### src/rtl/key_conditioner.sv
// key_conditioner: synchronizes and debounces an active-low pushbutton, then
// produces press/release pulses and an auto-repeating step enable.
module key_conditioner #(
    parameter int unsigned DEBOUNCE_CYCLES = 1000000,
    parameter int unsigned REPEAT_DELAY    = 25000000,
    parameter int unsigned REPEAT_PERIOD   = 5000000
) (
    input  logic clk,
    input  logic reset,
    input  logic key_n,
    output logic pressed,
    output logic press_pulse,
    output logic release_pulse,
    output logic step_pulse
);
    localparam int unsigned CW   = $clog2(DEBOUNCE_CYCLES);
    localparam int unsigned TMAX = REPEAT_DELAY > REPEAT_PERIOD ? REPEAT_DELAY : REPEAT_PERIOD;
    localparam int unsigned TW   = $clog2(TMAX);

    typedef enum logic [1:0] {IDLE, DELAY, REPEAT} state_t;

    logic          sync1_q, sync_q;
    logic          stable_q, stable_d;
    logic [CW-1:0] cnt_q, cnt_d;
    logic [TW-1:0] tmr_q, tmr_d;
    state_t        state_q, state_d;
    logic          press_d, release_d, rpt, step_d;
    logic          pressed_q, press_q, release_q, step_q;

    always_comb begin
        stable_d = stable_q;
        cnt_d    = '0;
        if (sync_q != stable_q) begin
            if (cnt_q == CW'(DEBOUNCE_CYCLES - 1)) stable_d = sync_q;
            else cnt_d = cnt_q + 1'b1;
        end
    end

    assign press_d   = stable_q & ~stable_d;
    assign release_d = ~stable_q & stable_d;

    // Gating on the next-cycle level lets a coincident release suppress a repeat.
    always_comb begin
        state_d = state_q;
        tmr_d   = tmr_q + 1'b1;
        rpt     = 1'b0;
        case (state_q)
            IDLE: begin
                tmr_d = '0;
                if (press_d) state_d = DELAY;
            end
            DELAY: begin
                if (tmr_q == TW'(REPEAT_DELAY - 1)) begin
                    state_d = REPEAT;
                    tmr_d   = '0;
                    rpt     = 1'b1;
                end
            end
            REPEAT: begin
                if (tmr_q == TW'(REPEAT_PERIOD - 1)) begin
                    tmr_d = '0;
                    rpt   = 1'b1;
                end
            end
            default: begin
                state_d = IDLE;
                tmr_d   = '0;
            end
        endcase
        if (stable_d) begin
            state_d = IDLE;
            tmr_d   = '0;
            rpt     = 1'b0;
        end
    end

    assign step_d = press_d | rpt;

    always_ff @(posedge clk) begin
        if (reset) begin
            sync1_q   <= 1'b1;
            sync_q    <= 1'b1;
            stable_q  <= 1'b1;
            cnt_q     <= '0;
            state_q   <= IDLE;
            tmr_q     <= '0;
            pressed_q <= 1'b0;
            press_q   <= 1'b0;
            release_q <= 1'b0;
            step_q    <= 1'b0;
        end else begin
            sync1_q   <= key_n;
            sync_q    <= sync1_q;
            stable_q  <= stable_d;
            cnt_q     <= cnt_d;
            state_q   <= state_d;
            tmr_q     <= tmr_d;
            pressed_q <= ~stable_d;
            press_q   <= press_d;
            release_q <= release_d;
            step_q    <= step_d;
        end
    end

    assign pressed       = pressed_q;
    assign press_pulse   = press_q;
    assign release_pulse = release_q;
    assign step_pulse    = step_q;
endmodule
### config.mk
export PLATFORM = asap7
export DESIGN_NAME = key_conditioner
export DESIGN_NICKNAME = d
export VERILOG_FILES = /design/src/rtl/key_conditioner.sv
export SDC_FILE = /design/constraint.sdc
export NUM_CORES = 1
export LEC_CHECK = 0
export BUFFER_PORTS_ARGS = -buffer_cell BUFx4_ASAP7_75t_R
export CAP_MARGIN = 20
export CORE_MARGIN = 3
export CORE_UTILIZATION = 50
export CORNER = WC
export DETAILED_ROUTE_END_ITERATION = 8
export PLACE_DENSITY = 0.72
export SYNTH_ARGS = -nofsm -noshare
export SYNTH_HDL_FRONTEND = slang
export SYNTH_SLANG_ARGS = --single-unit
export TNS_END_PERCENT = 50
### constraint.sdc
# times in ps, capacitances in fF
create_clock -name clk -period 559 [get_ports clk]
set_clock_uncertainty 15 [all_clocks]
set_input_delay 111.8 -clock clk [delete_from_list [all_inputs] [get_ports clk]]
set_output_delay 111.8 -clock clk [all_outputs]
set_load 3 [all_outputs]
==> results.json, run 1 <==
{
  "worst-path-max-fanout": 6,
  "r2r_start": "tmr_q[2]",
  "place_congestion": 0.5077,
  "grt_usage_pct": 2.878,
  "crit_type": "reg -> reg",
  "std_cell_rows": 29,
  "end_kind": "flop",
  "period_needed_ps": 535.9,
  "required_ps": 610,
  "endpoint": "tmr_q[18]",
  "cpPeakStageDelay_ps": 104,
  "grt_pass1_vias": 2028,
  "reg2reg_depth": 6,
  "use_m3_pct": 5.511,
  "cts_resized": 0,
  "power.leakage_uw": 0.4620,
  "final_util_pct": 57.20,
  "worst-path-stages": 6,
  "wl_per_cell_um": 1.465,
  "fmaxAchievable_mhz": 1866,
  "drive_gt1_share_pct": 27.72,
  "rrSetupSlack_ps": 23,
  "syn_area_um2": 34.64,
  "start_kind": "flop",
  "cts_setup_buffers": 0,
  "slew_violations": 0,
  "firstDrtPassIters": 2,
  "gr-total-overflow": 0,
  "vias_per_cell": 6.292,
  "syn_avg_cell_area_um2": 0.1348,
  "crit_top_cell": "OR5x2",
  "die_area_um2": 205.1,
  "cts.sinks": 54,
  "synthCells": 257,
  "final_cell_area_um2": 37.00,
  "insertion_delay_ps": 86,
  "crit_buf_inv": 0,
  "r2r_end": "tmr_q[18]",
  "coreArea_um2": 64.69,
  "cts_hold_buf": 0,
  "ctsRootBufferMaster": "BUFx2",
  "cts_tree": "done",
  "dr.first_iter.drc_count": 82,
  "syn_to_final_growth_pct": 6.818,
  "postRouteAntennaNets": 0,
  "final_common_cell": "DFFHQNx1",
  "syn-num-nets": 260,
  "hold_path.class": "in -> reg",
  "setup.worst_path.start": "tmr_q[2]",
  "use_m4_pct": 1.023,
  "cp_cell_sequence": "OR5x2, OR5x2, OR4x2, OR3x2, NAND2x1, OA211x2",
  "grt_max_degree": 26,
  "clockBufferDepth": 2,
  "ioPinCount": 7,
  "nFillCells": 354,
  "die_x_um": 14.32,
  "synth_seq_cells": 54,
  "insertedDiodeCount": 0,
  "max_cap_viol_count": 0,
  "synth_seq_area_share_pct": 45.45,
  "cts_buffers": 5,
  "grt_pass1_wl_um": 841,
  "dpl.hpwl_um": 348.8,
  "pwr_density_cell_mw_per_mm2": 3470,
  "crit_slowest_cell": "DFFHQNx1",
  "start_util_pct": 53.55,
  "io_buffers": 6,
  "max_slew.worst_pin.slew_ps": 110.8,
  "ys_warn_count": 1,
  "vdd_drop_max_mv": 1.305,
  "drc": 0,
  "ctsHtreeMaxLevel": 2,
  "hold_viol": 0,
  "busiest_layer": "M2",
  "wl_um": 476,
  "multi_input_area_um2": 16.94,
  "grtUsagem2_pct": 6.728,
  "max_slew_margin_pct": 65.37,
  "rsz0062_at_grt": "false",
  "cts.clk_slew.worst_paths_ps": 72,
  "setup_viol": 0,
  "final_nets": 270,
  "run_status": "complete, no violations",
  "num_vias": 2045,
  "mostFrequentLayoutCells": "DFFHQNx1, AND3x1, NAND2x1, INVx1, OR3x1",
  "yosysUniqueCellTypes": 27,
  "critPathTopFamily": "simple AND/OR/NAND/NOR gates",
  "arrival_ps": 587,
  "die_h_um": 14.32,
  "regArea_um2": 15.75,
  "timing.final.crit_share_pct": 95.86,
  "place_area_um2": 36.45
}
## kinds of logic after synthesis
| logic type | share of synthesized area (%) |
|---|---|
| xor gates and xnor gates | 3.241 |
| AOI/OAI and AO/OA | 7.870 |
| and+or+nand+nor | 37.79 |
| DFF | 45.45 |
| buffers and inverters | 5.640 |
## sequential cells by signal, indices dropped and copies added, names as in the netlist
signal and count:
tmr_q 25, sync_q 1, cnt_q 20, release_pulse 1, state_q 2, stable_q 1
step_pulse 1, pressed 1, sync1_q 1, press_pulse 1
## worst min-delay path by stage
stage,to,startpoint,depth (start not counted),slack [ps]
6_report,sync1_q,key_n,2,44
2_1_floorplan,sync_q,sync1_q,1,52
4_1_cts,sync1_q,key_n,2,44
5_1_grt,sync1_q,key_n,2,38
3_5_place_dp,sync_q,sync1_q,1,55
3_3_place_gp,sync_q,sync1_q,1,55
## synth_stat cells
cell      instances  share of area (%)
AND3x2            1               0.29
OR4x2             1               0.34
NAND2x1          30                7.6
AND4x1            7                2.1
DFFHQNx1         54                 45
XOR2x2            6                2.8
AND3x1           34                8.6
BUFx2             8                1.7
OR5x2             2               0.76
OA211x2           8                2.7
NOR3x1            2               0.93
OA21x2            3               0.88
AO21x1            2               0.51
OAI21x1          10                3.4
OR2x2            16                4.0
OR3x1            17                4.3
AND5x1            2               0.67
XNOR2x2           1               0.46
OR5x1             3                1.0
BUFx6f            4                1.7
AOI22x1           1               0.42
AND2x2           12                3.0
NOR2x1            6                1.5
OR3x2             1               0.29
INVx1            18                2.3
OR4x1             7                2.1
OR2x4             1               0.34
## final cells by class
class / instances / area share (%)
clock buffer: 6 / 1.300
inverter: 18 / 2.128
timing repair buffer: 15 / 3.467
multi-input combinational: 173 / 45.78
sequential: 54 / 42.55
tap: 58 / 4.571
clock inverter: 1 / 0.1970
## per-stage QoR
step | setup TNS [ps] | worst slack [ps] | total power (uW) | hold slack, ps | cells
after CTS | 0 | 23.63 | 129.2 | 44.07 | 325
after global placement | 0 | 37.60 | 95.24 | 55.37 | 318
after global routing | 0 | 11.12 | 132.0 | 38.45 | 325
after detailed placement | 0 | 34.30 | 95.23 | 54.50 | 318
final | 0 | 23.12 | 128.4 | 44.29 | 325
after floorplan | -30.95 | -12.50 | 94.85 | 52.36 | 257
## report_power, final
| group | internal (uW) | leakage (uW) | total, uW | switching, uW |
|---|---|---|---|---|
| logic | 0.592 | 0.317 | 1.47 | 0.566 |
| clock network | 10.4 | 0.00766 | 36.9 | 26.5 |
| registers | 89.6 | 0.138 | 90.0 | 0.218 |
## routing by layer
layer  vias up  wire length, um  part of all wire (%)
M6           0                0                     0
M4           7               23                   4.8
M7           -                0                     0
M2        1095              230                    48
M5           0                5                   1.1
M3          45              216                    45
M1         898                -                     -
Power figures use the tool's default switching activity.
==> run 2: changes to the inputs <==
==> constraint.sdc (replaced) <==
# times in ps, capacitances in fF
create_clock -name clk -period 559 [get_ports clk]
set_clock_uncertainty 15 [all_clocks]
set_input_delay 0 -clock clk [delete_from_list [all_inputs] [get_ports clk]]
set_output_delay 0 -clock clk [all_outputs]
set_load 3 [all_outputs]
==> run 2 against run 1 <==
Compared with the run above:
- final area up 1.2%
- cell count up 1.8%
- count of clock-buffer cells in the layout is the same
- worst setup slack worse by 0.39 ps
- global-route usage barely moved
- register-to-register slack about the same
- worst hold slack got worse by 31 ps
- sequential share of layout area is 0.50 points lower
- sequential power about the same
- fmax hardly changed
- wire length rose by 1.3%
- power grew 0.35%
==> results.json, run 2 (synthesis results as in run 1) <==
{
  "run_status": "complete, no violations",
  "final_util_pct": 57.88,
  "vias_per_cell": 6.260,
  "gr-total-overflow": 0,
  "dr.first_iter.drc_count": 81,
  "fmaxAchievable_mhz": 1865,
  "io_buffers": 6,
  "largest_reg_flops": 25,
  "insertion_delay_ps": 86,
  "timing.final.crit_share_pct": 95.93,
  "grt_usage_pct": 2.914,
  "hp-start": "key_n",
  "final_common_cell": "DFFHQNx1",
  "seq_power_share_pct": 69.8,
  "num_vias": 2072,
  "arrival_ps": 587,
  "reg2reg_depth": 6,
  "p_clk_share_pct": 28.6,
  "clockBufferDepth": 2,
  "drc": 0,
  "max_cap_viol_count": 0,
  "whs_path_depth": 5,
  "required_ps": 610,
  "firstDrtPassIters": 2,
  "r2r_start": "tmr_q[2]",
  "die_x_um": 14.32,
  "grt_pass1_wl_um": 853,
  "grtUsagem2_pct": 6.794,
  "p_int_uw": 101.0,
  "busiest_layer": "M2",
  "cts_resized": 0,
  "crit_type": "reg -> reg",
  "hold_viol": 0,
  "start_util_pct": 53.55,
  "rsz0062_at_grt": "false",
  "postRouteAntennaNets": 0,
  "use_m3_pct": 5.611,
  "cts_setup_buffers": 0,
  "wl_per_cell_um": 1.456,
  "cts.sinks": 54,
  "cts.clk_slew.worst_paths_ps": 70,
  "cts_buffers": 5,
  "netSwitchingFraction_pct": 21.21,
  "pwr_density_cell_mw_per_mm2": 3441,
  "grt_pass1_vias": 2057,
  "syn_to_final_growth_pct": 8.081,
  "switchingPower_uw": 27.33,
  "start_kind": "flop",
  "coreArea_um2": 64.69,
  "final_nets": 276,
  "ioPinCount": 7,
  "slew_violations": 0,
  "hold_path.class": "in -> reg",
  "use_m4_pct": 1.023,
  "die_area_um2": 205.1,
  "final.setup.tns_ps": 0,
  "insertedDiodeCount": 0,
  "place_congestion": 0.5077,
  "mostFrequentLayoutCells": "DFFHQNx1, AND3x1, NAND2x1, BUFx2, INVx1",
  "max_slew_margin_pct": 65.50,
  "worst-path-max-fanout": 6,
  "grt_max_degree": 26,
  "combPwrFrac_pct": 1.6,
  "vdd_drop_max_mv": 1.303,
  "period_needed_ps": 536.3,
  "r2r_end": "tmr_q[18]",
  "power.leakage_uw": 0.4677,
  "hold_end": "sync1_q",
  "std_cell_rows": 29,
  "dpl.hpwl_um": 348.8,
  "cts_tree": "done",
  "cts_hold_buf": 6,
  "ctsRootBufferMaster": "BUFx2",
  "end_kind": "flop",
  "rrSetupSlack_ps": 23,
  "die_h_um": 14.32,
  "setup_viol": 0,
  "max_slew.worst_pin.slew_ps": 110.4,
  "wl_um": 482,
  "drive_gt1_share_pct": 29.30,
  "regMostFlops": "tmr_q",
  "ctsHtreeMaxLevel": 2,
  "top_regs": "tmr_q x25, cnt_q x20, state_q x2"
}
[run 2: cell types whose count changed in the layout (fill, tap and decap cells not counted), sizes merged]
cell	previous run	this run
BUF	21	27
[run 2: how the worst max path moves through the flow]
stage | from | end | cells past startpoint
final | tmr_q[2] | tmr_q[18] | 6
after global placement | tmr_q[2] | tmr_q[18] | 6
after CTS | tmr_q[2] | tmr_q[18] | 6
after detailed placement | tmr_q[2] | tmr_q[18] | 6
after floorplan | tmr_q[0] | tmr_q[18] | 7
after global routing | tmr_q[4] | tmr_q[23] | 6
[run 2: worst max-delay path, cell delays in order, from the launching register on]
cell and delay [ps]:
DFFHQNx1 104, OR5x2 89, OR5x2 91, OR4x2 82
OR3x2 74, NAND2x1 22, OA211x2 41
[run 2: layer usage]
metal	wire length, um	part of all wire [%]
M2	232	48
M3	220	46
M4	23	4.8
M5	5	1.0
M6	0	0
M7	0	0
[run 2: area by class of cell]
type	count	area (um^2)
clock inverters	1	0.07290
well taps	58	1.691
flip-flops and latches	54	15.75
fillers	350	27.25
clock buffers	6	0.4811
multi-input cells	173	16.94
repair buffers	21	1.720
inverters	18	0.7873
[run 2: power by group through the flow]
stage          clock network [uW]  logic, uW  registers [uW]
2_1_floorplan                   0       1.13            93.7
3_3_place_gp                    0       1.48            93.8
4_1_cts                      37.8       2.04            90.0
6_report                     36.8       2.04            90.0
3_5_place_dp                    0       1.47            93.8
5_1_grt                      40.4       2.14            90.1
[run 2: metrics by stage]
| stage | power (uW) | worst slack [ps] | hold WS (ps) | cells | cell area, um^2 |
|---|---|---|---|---|---|
| 2_1_floorplan | 94.85 | -12.50 | 1.362 | 257 | 34.64 |
| 5_1_grt | 132.6 | 11.12 | 8.368 | 331 | 37.44 |
| 4_1_cts | 129.8 | 23.63 | 11.42 | 331 | 37.44 |
| 3_3_place_gp | 95.24 | 37.60 | 39.30 | 318 | 36.45 |
| 3_5_place_dp | 95.23 | 34.30 | 39.42 | 318 | 36.45 |
| 6_report | 128.8 | 22.73 | 12.91 | 331 | 37.44 |
==> run 3: changes to the inputs <==
Settings changed: CTS_BUF_LIST set to BUFx4_ASAP7_75t_R.
==> run 3 against run 2 <==
Compared with the run above:
- power rose by 2.3%
- flip-flop and latch count stayed put
- sequential share of layout area about the same
- die area is the same
- highest routed layer unchanged
- largest power group unchanged
- fmax is 1.1% higher
==> results.json, run 3 (synthesis results as in run 1) <==
{
  "cts_resized": 0,
  "r2r_end": "tmr_q[18]",
  "setup_viol": 0,
  "fmaxAchievable_mhz": 1885,
  "crit_top_cell": "OR5x2",
  "grt_pass1_wl_um": 847,
  "wl_per_cell_um": 1.455,
  "slew_violations": 0,
  "arrival_ps": 579,
  "reg2reg_depth": 6,
  "ctsHtreeMaxLevel": 2,
  "largest_reg_flops": 25,
  "worst_slack_ps": 28.64,
  "clockBufferDepth": 2,
  "ioPinCount": 7,
  "timing.final.crit_share_pct": 94.88,
  "hold_viol": 0,
  "std_cell_rows": 29,
  "cts.sinks": 54,
  "required_ps": 608,
  "crit_slowest_cell": "DFFHQNx1",
  "mostFrequentLayoutCells": "DFFHQNx1, AND3x1, NAND2x1, INVx1, OR3x1",
  "cts_buffers": 5,
  "syn_to_final_growth_pct": 8.123,
  "max_slew.worst_pin.slew_ps": 111.1,
  "vias_per_cell": 6.224,
  "end_kind": "flop",
  "power.leakage_uw": 0.4691,
  "cts.clk_slew.worst_paths_ps": 42,
  "pwr_density_cell_mw_per_mm2": 3519,
  "insertedDiodeCount": 0,
  "dpl.hpwl_um": 348.8,
  "coreArea_um2": 64.69,
  "vdd_drop_max_mv": 1.332,
  "critPathTopFamily": "simple AND/OR/NAND/NOR gates",
  "rrSetupSlack_ps": 29,
  "firstDrtPassIters": 2,
  "place_area_um2": 36.45,
  "die_x_um": 14.32,
  "place_congestion": 0.5077,
  "regMostFlops": "tmr_q",
  "gr-total-overflow": 0,
  "cts_tree": "done",
  "drive_gt1_share_pct": 29.04,
  "start_util_pct": 53.55,
  "postRouteAntennaNets": 0,
  "final_util_pct": 57.90,
  "holdWs_ps": 4.530,
  "rsz0062_at_grt": "false",
  "crit_buf_inv": 0,
  "worst-path-stages": 6,
  "worst-path-max-fanout": 6,
  "die_h_um": 14.32,
  "die_area_um2": 205.1,
  "insertion_delay_ps": 83,
  "top_regs": "tmr_q x25, cnt_q x20, state_q x2",
  "final_cell_area_um2": 37.46,
  "io_buffers": 6,
  "wl_um": 480,
  "final.setup.tns_ps": 0,
  "start_kind": "flop",
  "final_nets": 275,
  "endpoint": "tmr_q[18]",
  "max_slew_margin_pct": 65.29,
  "ctsRootBufferMaster": "BUFx4",
  "period_needed_ps": 530.4,
  "grt_pass1_vias": 2045,
  "max_cap_viol_count": 0,
  "cp_cell_sequence": "OR5x2, OR5x2, OR4x2, OR3x2, NAND2x1, OA211x2",
  "crit_type": "reg -> reg",
  "r2r_start": "tmr_q[2]",
  "grt_usage_pct": 2.881,
  "cpPeakStageDelay_ps": 97,
  "final_common_cell": "DFFHQNx1",
  "drc": 0,
  "grt_max_degree": 26,
  "num_vias": 2054,
  "run_status": "complete, no violations",
  "setup.worst_path.start": "tmr_q[2]",
  "dr.first_iter.drc_count": 77,
  "hold_path.class": "in -> reg",
  "pre_cts_ws_ps": 34.30
}
run 3: changes by cell type in the layout (fill, tap and decap cells not counted):
| cell | previous run | this run |
|---|---|---|
| BUFx4f | 1 | 0 |
| INVx2 | 0 | 1 |
| BUFx4 | 6 | 11 |
| BUFx2 | 19 | 13 |
run 3: repair_timing:
action / CTS / global route
hold buffers: 5 / 0
hold endpoints to repair: 8 / 0
setup buffers: 0 / 0
run 3: tightest hold or removal path: cells and delay by family:
family                 cells  cell delay [ps]
buffers and inverters      4               98
AND/OR/NAND/NOR            1               30
run 3: power by group:
| group | switching (uW) | internal (uW) | total, uW |
|---|---|---|---|
| Combinational | 0.687 | 0.939 | 1.95 |
| Clock | 26.3 | 13.7 | 40.1 |
| Sequential | 0.218 | 89.5 | 89.8 |
| Total | 27.2 | 104 | 132 |
run 3: layout make-up:
cell class / count / area [um^2]
Multi-Input combinational cell: 173 / 16.94
Inverter: 18 / 0.7873
Sequential cell: 54 / 15.75
Timing Repair Buffer: 20 / 1.648
Clock inverter: 2 / 0.1312
Clock buffer: 5 / 0.5103
Tap cell: 58 / 1.691
Fill cell: 353 / 27.24
run 3: through the flow:
| stage | power (uW) | instances |
|---|---|---|
| after global placement | 95.24 | 318 |
| after global routing | 135.4 | 330 |
| final | 131.8 | 330 |
| after detailed placement | 95.23 | 318 |
| after floorplan | 94.85 | 257 |
| after CTS | 132.9 | 330 |
run 3: worst min-delay path by stage:
stage / startpoint / to / depth (start not counted)
floorplan: key_n / sync1_q / 1
global placement: key_n / sync1_q / 2
detailed placement: key_n / sync1_q / 2
CTS: reset / press_pulse / 5
global route: reset / press_pulse / 5
finish: reset / press_pulse / 5
run 3: per-layer routing:
metal | track usage (%) | wire length (um) | up-vias
M3 | 5.668 | 220 | 46
M2 | 6.712 | 230 | 1095
M7 | 0 | 0 | -
M4 | 0.9657 | 23 | 5
M5 | 0.5192 | 5 | 0
M6 | 0 | 0 | 0
M1 | - | - | 908
